===== src/rtl/qdec_cabac_package.sv =====
// Shared types and default widths for the CABAC/CTU syntax path.
// Holds the CTU reader FSM encoding and line-buffer default sizes.
package qdec_cabac_package;

  localparam int LB_ADDR_W_DEF = 12;
  localparam int LB_DATA_W_DEF = 8;

  typedef enum logic [1:0] {
    IDLE,
    READ,
    DRAIN
  } ctuState_e;

endpackage


===== src/rtl/qdec_skid_fifo.sv =====
// Small register-based FIFO carrying a data byte plus a last flag.
// Head is read straight from the storage registers, so outputs are registered.
module qdec_skid_fifo #(
  parameter int DATA_W = 8,
  parameter int DEPTH  = 2,
  localparam int PW    = $clog2(DEPTH),
  localparam int CW    = PW + 1
) (
  input  logic              clk,
  input  logic              rst,
  input  logic              wrEn,
  input  logic [DATA_W-1:0] wrData,
  input  logic              wrLast,
  input  logic              rdEn,
  output logic [DATA_W-1:0] rdData,
  output logic              rdLast,
  output logic              empty,
  output logic [CW-1:0]     count
);

  logic [DATA_W:0] mem [DEPTH];
  logic [PW-1:0]   wrPtr;
  logic [PW-1:0]   rdPtr;

  always_ff @(posedge clk) begin
    if (rst) begin
      wrPtr <= '0;
      rdPtr <= '0;
      count <= '0;
      for (int i = 0; i < DEPTH; i++) begin
        mem[i] <= '0;
      end
    end else begin
      if (wrEn) begin
        mem[wrPtr] <= {wrLast, wrData};
        wrPtr      <= wrPtr + PW'(1);
      end
      if (rdEn) begin
        rdPtr <= rdPtr + PW'(1);
      end
      case ({wrEn, rdEn})
        2'b10:   count <= count + CW'(1);
        2'b01:   count <= count - CW'(1);
        default: count <= count;
      endcase
    end
  end

  assign rdData = mem[rdPtr][DATA_W-1:0];
  assign rdLast = mem[rdPtr][DATA_W];
  assign empty  = (count == '0);

endmodule


===== src/rtl/qdec_ctu_syntax_reader.sv =====
// Streams a completed CTU's syntax bytes out of the line buffer
// through a small skid FIFO with a valid/ready/last handshake.
module qdec_ctu_syntax_reader
  import qdec_cabac_package::*;
#(
  parameter int LB_ADDR_W  = LB_ADDR_W_DEF,
  parameter int LB_DATA_W  = LB_DATA_W_DEF,
  parameter int SKID_DEPTH = 2
) (
  input  logic                 clk,
  input  logic                 rst,
  input  logic                 ctu_done,
  input  logic [LB_ADDR_W:0]   ctu_len,
  output logic [LB_ADDR_W-1:0] lb_raddr,
  output logic                 lb_re,
  input  logic [LB_DATA_W-1:0] lb_dout,
  output logic [LB_DATA_W-1:0] syn_data,
  output logic                 syn_vld,
  input  logic                 syn_rdy,
  output logic                 syn_last,
  output logic                 busy,
  output logic                 ovf_err
);

  localparam int CW  = $clog2(SKID_DEPTH) + 1;
  localparam int AW1 = LB_ADDR_W + 1;

  ctuState_e state;
  ctuState_e nextState;

  logic [LB_ADDR_W:0] addr;
  logic [LB_ADDR_W:0] lenReg;
  logic               rdPending;
  logic               pendLast;
  logic               pop;
  logic               isLast;
  logic               start;
  logic               fifoEmpty;
  logic [CW-1:0]      fifoCount;
  logic [CW:0]        occ;

  assign pop      = syn_vld & syn_rdy;
  assign isLast   = (addr == lenReg - AW1'(1));
  assign start    = (state == IDLE) && ctu_done && (ctu_len != '0);
  assign lb_raddr = addr[LB_ADDR_W-1:0];
  assign syn_vld  = ~fifoEmpty;

  // A slot freed by this cycle's pop is reusable now; keeps 1 byte/cycle.
  assign occ = {1'b0, fifoCount} + {CW'(0), rdPending} - {CW'(0), pop};

  always_ff @(posedge clk) begin
    if (rst) begin
      state <= IDLE;
    end else begin
      state <= nextState;
    end
  end

  always_comb begin
    nextState = state;
    unique case (state)
      IDLE:  if (start) nextState = READ;
      READ:  if (lb_re && isLast) nextState = DRAIN;
      DRAIN: if (pop && syn_last) nextState = IDLE;
      default: nextState = IDLE;
    endcase
  end

  always_comb begin
    lb_re = 1'b0;
    busy  = (state != IDLE);
    if (state == READ) begin
      lb_re = (occ < (CW+1)'(SKID_DEPTH));
    end
  end

  always_ff @(posedge clk) begin
    if (rst) begin
      addr      <= '0;
      lenReg    <= '0;
      rdPending <= 1'b0;
      pendLast  <= 1'b0;
      ovf_err   <= 1'b0;
    end else begin
      if (start) begin
        lenReg <= ctu_len;
        addr   <= '0;
      end else if (lb_re) begin
        addr <= addr + AW1'(1);
      end
      rdPending <= lb_re;
      pendLast  <= lb_re & isLast;
      if (ctu_done && (state != IDLE)) begin
        ovf_err <= 1'b1;
      end
    end
  end

  qdec_skid_fifo #(
    .DATA_W (LB_DATA_W),
    .DEPTH  (SKID_DEPTH)
  ) uSkid (
    .clk    (clk),
    .rst    (rst),
    .wrEn   (rdPending),
    .wrData (lb_dout),
    .wrLast (pendLast),
    .rdEn   (pop),
    .rdData (syn_data),
    .rdLast (syn_last),
    .empty  (fifoEmpty),
    .count  (fifoCount)
  );

endmodule


===== config.mk =====
export PLATFORM = asap7
export DESIGN_NAME = qdec_ctu_syntax_reader
export DESIGN_NICKNAME = d
export VERILOG_FILES = /design/src/rtl/qdec_cabac_package.sv /design/src/rtl/qdec_skid_fifo.sv /design/src/rtl/qdec_ctu_syntax_reader.sv
export SDC_FILE = /design/constraint.sdc
export NUM_CORES = 1
export LEC_CHECK = 0
export BUFFER_PORTS_ARGS = -buffer_cell BUFx2_ASAP7_75t_R
export CAP_MARGIN = 20
export CORE_MARGIN = 0.75
export CORE_UTILIZATION = 50
export CORNER = TC
export CTS_CLUSTER_DIAMETER = 40
export DETAILED_ROUTE_END_ITERATION = 12
export PLACE_DENSITY = 0.79
export SYNTH_ARGS = -nofsm -noshare
export SYNTH_HDL_FRONTEND = slang
export SYNTH_SLANG_ARGS = --single-unit

===== constraint.sdc =====
# times in ps, capacitances in fF
create_clock -name clk -period 330 [get_ports clk]
set_input_delay 16.5 -clock clk [delete_from_list [all_inputs] [get_ports clk]]
set_output_delay 16.5 -clock clk [all_outputs]
set_load 0.5 [all_outputs]

==> impl_metrics.ini, run 1 <==
[synthesis]
synthArstFlopShare_pct = 0
synth_area_leaders = DFFHQNx1 (38%), NAND2x1 (6.3%), AND3x1 (5.9%)
yosys.area.top_type_share_pct = 37.8
syn_area_um2 = 41.6
ys_ff_latch = 54
yosysWarnings = 1
syn_area_per_cell_um2 = 0.127
syn-num-nets = 353
seq_area_frac_synth_pct = 37.8
yosys.area.top_type = DFFHQNx1
syn_inst = 328
synth_flop_cell = DFFHQNx1
ys_types = 30

[timing]
grt_setup_unrepaired = no
setup_tns_ps = 0
setup-violations-final = 0
period_needed_ps = 316
post-route-period-util_pct = 95.7
max_slew.worst_pin.slew_ps = 111
finalHoldViolations = 0
clock_skew_ps = 8.87
slew_headroom_pct = 65.3
fin_ws_ps = 14.1
maxSlewViolCount = 0
fmax_mhz = 3170

[drt]
wl_per_cell_um = 1.56
drtIter0Drc = 83
drc_errors = 0
detailedRoute.firstPassIterationCount = 3
routed_wl_um = 778
vias_per_cell = 6.24
routed-via-count = 3118
ant_nets = 0

[setup_path]
slowest_stage = DFFHQNx1
end_kind = flop
r2r_cells = 7
crit_type = flop to flop
arrival_ps = 368
max_stage_delay_ps = 76
rrSetupSlack_ps = 14
crit_required_ps = 382
critPathLaunch = lenReg[0]
cp-start-kind = flop
r2r_end = state[0]
path_cells = AND4x1 -> AND5x1 -> XNOR2x2 -> AND2x2 -> OA211x2 -> AOI221x1 -> BUFx2
cp_max_fo = 4
r2r-start = lenReg[0]

[floorplanning]
initial_core_util_pct = 51.5
die_w_um = 10.6
dieArea_um2 = 113
io_pins = 50
coreArea_um2 = 80.8
row_count = 33
fp.dieH_um = 10.6

[placed_design]
place_ws_ps = 22.9
dp_cells = 431
gp_congestion = 0.513
io_buffer_count = 49
dp_hpwl_um = 552

[clocking]
cts_htree_levels = 2
cts_sinks = 54
tritoncts = built
cts_resized = 0
clock_latency_ps = 63
cts.reportedPaths.clkPinSlew_ps = 55
cts_buffers = 5
clockBufferDepth = 2
root_buffer = BUFx2

[layout]
nets = 458
antenna_cells = 0
fillers = 434
drive_gt1_share_pct = 48.2
areaGrowthSynthToFinish_pct = 25.1
fin_cells = 500

[pwr]
powerDensity_nw_per_um2 = 8120
vdd_drop_max_mv = 3.36
total_leakage_power_nw = 47.9
fin_total_pwr_mw = 0.423

[grt]
grt_max_degree = 29
track_usage_pct = 8.88
grt_use_m4_pct = 2.58
top_usage_layer = M3
grtUsagem2_pct = 17.6
grtUsagem3_pct = 20.3
grt-ovfl-total = 0
grt_pass1_vias = 3116
grt_pass1_wl_um = 1320

[hold_path]
hold_class = input port to flop
whs_path_depth = 4
hp-start = lb_dout[0]
hold_path_end = uSkid.mem[1][0]

[run_status]
status = finished, final reports clean

[job]
maxCapViolations = 0
==> stage by stage <==
stage	util, %	hold WS (ps)	area [µm²]
final	64.5	3.54	52.1
after global routing	64.5	1.26	52.1
after CTS	64.0	0.253	51.7
after detailed placement	57.4	39.8	46.4
after global placement	57.4	39.8	46.4
after floorplan	-	14.6	41.7
==> final cells by class <==
cell class	instances	area (µm²)	share of cell area [%]
timing repair buffer	126	9.45	18.1
multi-input combinational	204	21.9	42.1
clock buffer	6	0.802	1.54
clock inverter	2	0.423	0.811
inverter	42	1.84	3.53
sequential	54	15.7	30.2
tap	66	1.92	3.69
==> worst max path at each step <==
stage | to | slack, ps | cells past startpoint
2_1_floorplan | addr[12] | 0.8 | 7
3_3_place_gp | addr[12] | 26 | 6
3_5_place_dp | addr[12] | 23 | 6
4_1_cts | state[0] | 11 | 7
5_1_grt | state[0] | 5 | 7
6_report | state[0] | 14 | 7
==> state kept, by name, indices dropped and copies added, names as in the netlist, named ones only <==
register and cells:
pendLast 1, ovf_err 1, lenReg 13, uSkid.rdPtr 1, rdPending 1, addr 13, uSkid.count 2, state 2
uSkid.mem 18, uSkid.wrPtr 1
==> layout by cell type (no fill, tap or decap), drive strengths merged, types with 6 or more instances in the layout <==
| master | instances |
|---|---|
| AND2 | 16 |
| XOR2 | 11 |
| AND3 | 28 |
| OR4 | 10 |
| AO21 | 13 |
| XNOR2 | 14 |
| DFFHQN | 54 |
| OA211 | 15 |
| NAND2 | 30 |
| INV | 43 |
| OA21 | 14 |
| OR3 | 10 |
| AO22 | 9 |
| AND4 | 6 |
| BUF | 132 |
==> logic make-up (layout without fill, tap and decap cells) <==
kind of cell	Yosys count	count (layout)	synth area share [%]
flip-flops	54	54	37.8
AO/OA/AOI/OAI	63	63	17.2
XOR/XNOR	25	25	9.63
AND/OR/NAND/NOR	116	116	25.8
buffers and inverters	70	176	9.52
==> timing repair <==
action | 4_1_cts | 5_1_grt
endpoints found under the setup margin | 0 | 1
hold buffers | 56 | 3
hold endpoints to repair | 33 | 4
setup buffers | 0 | 2
==> power breakdown <==
| part | leakage, nW | internal (mW) | switching (mW) |
|---|---|---|---|
| Clock | 1.31 | 0.0500 | 0.0689 |
| Combinational | 34.6 | 0.0562 | 0.0378 |
| Sequential | 12.0 | 0.202 | 0.00819 |
==> routing by layer <==
metal | up-vias | share of wire (%) | routed length (µm)
M7 | - | 0 | 0
M6 | 0 | 0 | 0
M5 | 0 | 2.7 | 21
M4 | 32 | 6.7 | 52
M3 | 127 | 54 | 421
M2 | 1650 | 36 | 283
M1 | 1309 | - | -
==> cell usage after synthesis, drive strengths merged (2+ instances only) <==
| cell | n |
|---|---|
| OR5 | 3 |
| XNOR2 | 14 |
| AO21 | 13 |
| XOR2 | 11 |
| AO22 | 9 |
| AND3 | 28 |
| OA211 | 15 |
| OAI21 | 4 |
| NOR2 | 4 |
| OR2 | 4 |
| NAND2 | 30 |
| AND2 | 16 |
| DFFHQN | 54 |
| BUF | 28 |
| AOI211 | 2 |
| AOI21 | 3 |
| INV | 42 |
| OA21 | 14 |
| AND5 | 3 |
| AND4 | 6 |
| OR4 | 10 |
| OR3 | 10 |
==> worst max-delay path, delay by kind of cell (launching register included) <==
family          cells  cell delay (ps)
xor+xnor            1               40
simple gates        3              114
flops               1               76
buf+inv             1               22
compound gates      2               54
Note: power is estimated with default switching activity, not from simulation.
==> run 2, diff against run 1 <==
--- a/config.mk
+++ b/config.mk
@@ -13,5 +13,5 @@
 export CTS_CLUSTER_DIAMETER = 40
 export DETAILED_ROUTE_END_ITERATION = 12
-export PLACE_DENSITY = 0.79
+export PLACE_DENSITY = 0.76
 export SYNTH_ARGS = -nofsm -noshare
 export SYNTH_HDL_FRONTEND = slang
==> constraint.sdc (replaced) <==
# times in ps, capacitances in fF
create_clock -name clk -period 400 [get_ports clk]
set_input_delay 20 -clock clk [delete_from_list [all_inputs] [get_ports clk]]
set_output_delay 20 -clock clk [all_outputs]
set_load 10 [all_outputs]
==> run 2 against run 1 <==
Compared with the run above: global-route usage fell by 0.55 points; final area fell by 5.3%; routed wire length fell by 5.0%; register-to-register slack improved by 31 ps; sequential cell count did not move; core utilization fell by 3.4 points; critical path depth fell by 1; fmax fell by 11%; clock skew fell by 2.6 ps; clock power fell by 34%; sequential share of layout area rose by 1.7 points; critical path type unchanged.
==> impl_metrics.ini, run 2 (synthesis results as in run 1) <==
[placed_design]
gp_congestion = 0.524
place_ws_ps = 57.8
dp_cells = 418
io_buffer_count = 49
dp_hpwl_um = 530

[setup_path]
rrSetupSlack_ps = 45
critical_path.top_delay_family = simple AND/OR/NAND/NOR gates
cp_max_fo = 7
crit_type = flop to flop
cpMostUsedCell = OR5x1
crit_buf_inv = 0
r2r-start = addr[1]
end_kind = flop
path_depth = 6
arrival_ps = 406
crit_end = addr[12]
path_cells = OR5x1 -> OR4x1 -> OR5x1 -> OR3x1 -> XOR2x2 -> AND2x4
r2r_end = addr[12]
crit_required_ps = 451
slowest_stage = DFFHQNx1
r2r_cells = 6
cp-start-kind = flop
critPathLaunch = addr[1]
max_stage_delay_ps = 84

[grt]
grt-ovfl-total = 0
grt_pass1_wl_um = 1250
grt_pass1_vias = 2910
track_usage_pct = 8.33
grt_max_degree = 26

[timing]
setup-violations-final = 0
finalHoldViolations = 0
setup_tns_ps = 0
max_slew.worst_pin.slew_ps = 156
period_needed_ps = 355
post-route-period-util_pct = 88.8
slew_headroom_pct = 51.3
clock_skew_ps = 6.31
maxSlewViolCount = 0
fin_ws_ps = 44.7
grt_setup_unrepaired = no
fmax_mhz = 2810

[pwr]
seqPwrFrac_pct = 52.3
fin_total_pwr_mw = 0.336
power.switching_mw = 0.108
internal-power_mw = 0.228
p_clk_share_pct = 23.4
powerDensity_nw_per_um2 = 6820
total_leakage_power_nw = 43.7
vdd_drop_max_mv = 2.09
comb_power_share_pct = 24.3
swShare_pct = 32.2

[drt]
wl_per_cell_um = 1.57
drc_errors = 0
routed_wl_um = 739
drtIter0Drc = 80
ant_nets = 0
vias_per_cell = 6.47
routed-via-count = 3055
detailedRoute.firstPassIterationCount = 4

[hold_path]
hold_class = input port to flop

[floorplanning]
coreArea_um2 = 80.8
row_count = 33
fp.dieH_um = 10.6
dieArea_um2 = 113
die_w_um = 10.6
io_pins = 50
initial_core_util_pct = 51.5

[clocking]
cts_sinks = 54
root_buffer = BUFx2
clock_latency_ps = 61
cts.reportedPaths.clkPinSlew_ps = 58
tritoncts = built
clockBufferDepth = 2
cts_htree_levels = 2
cts_buffers = 5
cts_resized = 0

[layout]
final_cell_mix = BUFx2 (100), DFFHQNx1 (54), INVx1 (42)
antenna_cells = 0
nets = 430
largestRegisters = uSkid.mem (18), addr (13), lenReg (13)
fin_cells = 472
areaGrowthSynthToFinish_pct = 18.5
largest_reg_flops = 18
drive_gt1_share_pct = 44.6
regMostFlops = uSkid.mem
final_common_cell = BUFx2

[job]
maxCapViolations = 0

[run_status]
status = finished, final reports clean
## run 2: changes by cell type in the layout (fill, tap and decap cells not counted), sizes merged
cell,before,now
INV,43,45
BUF,132,103
CKINVDC,1,0
## run 2: worst min-delay path by stage
stage                           start              end  cells after the start
after floorplan                   rst         state[0]                      1
after global placement            rst         state[0]                      2
after detailed placement          rst         state[0]                      2
after CTS                 ctu_len[12]       lenReg[12]                      3
after global routing       lb_dout[1]  uSkid.mem[0][1]                      4
final                      lb_dout[0]  uSkid.mem[0][0]                      4
## run 2: what timing repair did
action                                 CTS  global route
setup buffers                            0             0
endpoints found under the hold margin   31             5
hold buffers                            41             5
setup endpoints to repair                0             0
## run 2: routing by layer
layer / track usage (%) / part of all wire (%) / vias to the layer above / wire length, µm
M1: - / - / 1253 / -
M2: 18.2 / 40 / 1641 / 297
M3: 17.7 / 51 / 131 / 374
M4: 2.43 / 6.0 / 30 / 44
M5: 2.00 / 3.1 / 0 / 23
M6: 0 / 0 / 0 / 0
M7: 0 / 0 / - / 0
## run 2: stage by stage
step | utilization, % | hold slack (ps) | area (µm²)
finish | 61.0 | 2.27 | 49.3
detailed placement | 56.0 | 42.6 | 45.3
CTS | 60.6 | 0.0992 | 49.0
global route | 61.0 | 0.983 | 49.3
floorplan | - | 18.1 | 41.6
global placement | 56.0 | 42.8 | 45.3
## run 2: area by class of cell
class,instances,area (µm²)
fill,431,31.5
clock buffer,5,0.365
inverter,42,1.84
timing repair buffer,98,7.19
sequential,54,15.7
tap,66,1.92
clock inverter,3,0.350
multi-input combinational,204,21.9
## run 2: power groups by stage
stage / combinational [mW] / sequential (mW) / clock [mW]
after detailed placement: 0.0738 / 0.183 / 0
final: 0.0817 / 0.176 / 0.0786
after CTS: 0.0808 / 0.176 / 0.0788
after global placement: 0.0733 / 0.183 / 0
after floorplan: 0.0657 / 0.179 / 0
after global routing: 0.0852 / 0.177 / 0.0829
## run 2: worst min-delay path, stage by stage
cell and delay, ps:
BUFx2 15, BUFx2 17, BUFx2 18, AO22x1 19
==> run 3, diff against run 2 <==
- CORE_ASPECT_RATIO: unset -> 0.9
- CORE_MARGIN: 0.75 -> unset
==> run 3 against run 2 <==
Compared with the run above: routed wire length grew 7.2%; fmax grew 1.3%; count of clock-buffer cells in the layout is the same; via count grew 2.2%; first-iteration DRC count is 18% lower; register-to-register slack improved by 5 ps; critical endpoint unchanged.
==> impl_metrics.ini, run 3 (synthesis results as in run 1) <==
[drt]
detailedRoute.firstPassIterationCount = 4
wl_per_cell_um = 1.66
drc_errors = 0
ant_nets = 0
vias_per_cell = 6.56
routed_wl_um = 792
routed-via-count = 3121
drtIter0Drc = 66

[setup_path]
slowest_stage = DFFHQNx1
arrival_ps = 408
r2r-start = addr[5]
path_cells = OR5x1 -> OR4x1 -> OR5x1 -> OR3x1 -> XOR2x2 -> AND2x4
critPathLaunch = addr[5]
cpMostUsedCell = OR5x1
crit_type = flop to flop
crit_required_ps = 457
end_kind = flop
cp_max_fo = 6
max_stage_delay_ps = 79
cp-start-kind = flop

[layout]
largest_reg_flops = 18
finish.utilization_pct = 62.3
nets = 438
final_common_cell = BUFx2
regMostFlops = uSkid.mem
fillers = 402
largestRegisters = uSkid.mem (18), addr (13), lenReg (13)
drive_gt1_share_pct = 45.7
final_cell_mix = BUFx2 (107), DFFHQNx1 (54), INVx1 (42)
antenna_cells = 0
areaGrowthSynthToFinish_pct = 19.6

[timing]
setup-violations-final = 0
post-route-period-util_pct = 87.7
period_needed_ps = 351
maxSlewViolCount = 0
grt_setup_unrepaired = no
setup_tns_ps = 0
clock_skew_ps = 8.21
max_slew.worst_pin.slew_ps = 160
slew_headroom_pct = 50.0
finalHoldViolations = 0
fmax_mhz = 2850

[clocking]
cts_htree_levels = 2
clockBufferDepth = 2
tritoncts = built
root_buffer = BUFx2
cts_setup_buffers = 0
cts_sinks = 54
cts_resized = 0
cts.reportedPaths.clkPinSlew_ps = 57
cts_buffers = 5
clock_latency_ps = 63

[grt]
grt_max_degree = 29
track_usage_pct = 7.85
grt-ovfl-total = 0
grt_pass1_wl_um = 1290
grt_pass1_vias = 2919

[pwr]
total_leakage_power_nw = 44.6
comb_power_share_pct = 24.8
internal-power_mw = 0.229
seqPwrFrac_pct = 52.3
powerDensity_nw_per_um2 = 6760
vdd_drop_max_mv = 1.95
power.switching_mw = 0.108
swShare_pct = 32.1
p_clk_share_pct = 23.0

[run_status]
status = finished, final reports clean

[floorplanning]
coreArea_um2 = 80.0
fp.dieH_um = 10.7
initial_core_util_pct = 52.1
io_pins = 50
die_w_um = 11.6
dieArea_um2 = 124
row_count = 31

[placed_design]
io_buffer_count = 49
dp_hpwl_um = 560
gp_congestion = 0.523

[hold_path]
hp-start = rst
hold_class = input port to flop

[job]
maxCapViolations = 0
## run 3: cell types whose count changed in the layout (fill, tap and decap cells not counted)
cell | before | now
BUFx2 | 100 | 107
BUFx3 | 3 | 4
## run 3: worst max-delay path: cells and delay by family, from the launching register on
kind,cells,cell delay (ps)
and+or+nand+nor,5,229
DFF,1,79
xor gates and xnor gates,1,36
## run 3: final cells by class
cell class              count  area (µm²)  share of cell area (%)
multi-input cells         204        21.9                    44.0
flip-flops and latches     54        15.7                    31.6
inverters                  42        1.84                    3.69
repair buffers            106        7.79                    15.6
well taps                  62        1.81                    3.63
clock inverters             3       0.350                   0.702
clock buffers               5       0.365                   0.732
## run 3: power groups by stage
| stage | clock network [mW] | registers (mW) | logic [mW] |
|---|---|---|---|
| 2_1_floorplan | 0 | 0.179 | 0.0657 |
| 3_3_place_gp | 0 | 0.183 | 0.0739 |
| 3_5_place_dp | 0 | 0.183 | 0.0745 |
| 4_1_cts | 0.0782 | 0.176 | 0.0818 |
| 5_1_grt | 0.0822 | 0.177 | 0.0867 |
| 6_report | 0.0774 | 0.176 | 0.0834 |
## run 3: timing repair
item / in CTS / in global routing
endpoints found under the setup margin: 0 / 0
hold endpoints to repair: 32 / 8
hold buffers: 45 / 8
## run 3: worst paths after layout
path / depth (start not counted) / to / slack [ps]
worst max register to register: 6 / addr[12] / 49
worst max-delay path: 6 / addr[12] / 49
worst min-delay path: 4 / state[0] / 1
worst min register to register: 2 / uSkid.mem[0][8] / 54
## run 3: metal layers
| layer | routed length, µm | global-route usage [%] | up-vias |
|---|---|---|---|
| M1 | - | - | 1269 |
| M2 | 316 | 18.1 | 1637 |
| M3 | 389 | 16.0 | 184 |
| M4 | 64 | 2.25 | 31 |
| M5 | 22 | 1.78 | 0 |
| M6 | 0 | 0 | 0 |
| M7 | 0 | 0 | - |
## run 3: stage by stage
| stage | setup slack, ps | instance area (µm²) | instances | hold WS (ps) | total power, mW |
|---|---|---|---|---|---|
| 6_report | 49.3 | 49.8 | 476 | 0.968 | 0.337 |
| 5_1_grt | 42.6 | 49.8 | 476 | 0.209 | 0.345 |
| 4_1_cts | 51.9 | 49.2 | 468 | 0.0274 | 0.336 |
| 3_5_place_dp | 58.6 | 45.2 | 415 | 42.7 | 0.258 |
| 3_3_place_gp | 62.0 | 45.2 | 415 | 42.9 | 0.257 |
| 2_1_floorplan | 65.0 | 41.6 | 328 | 18.1 | 0.245 |
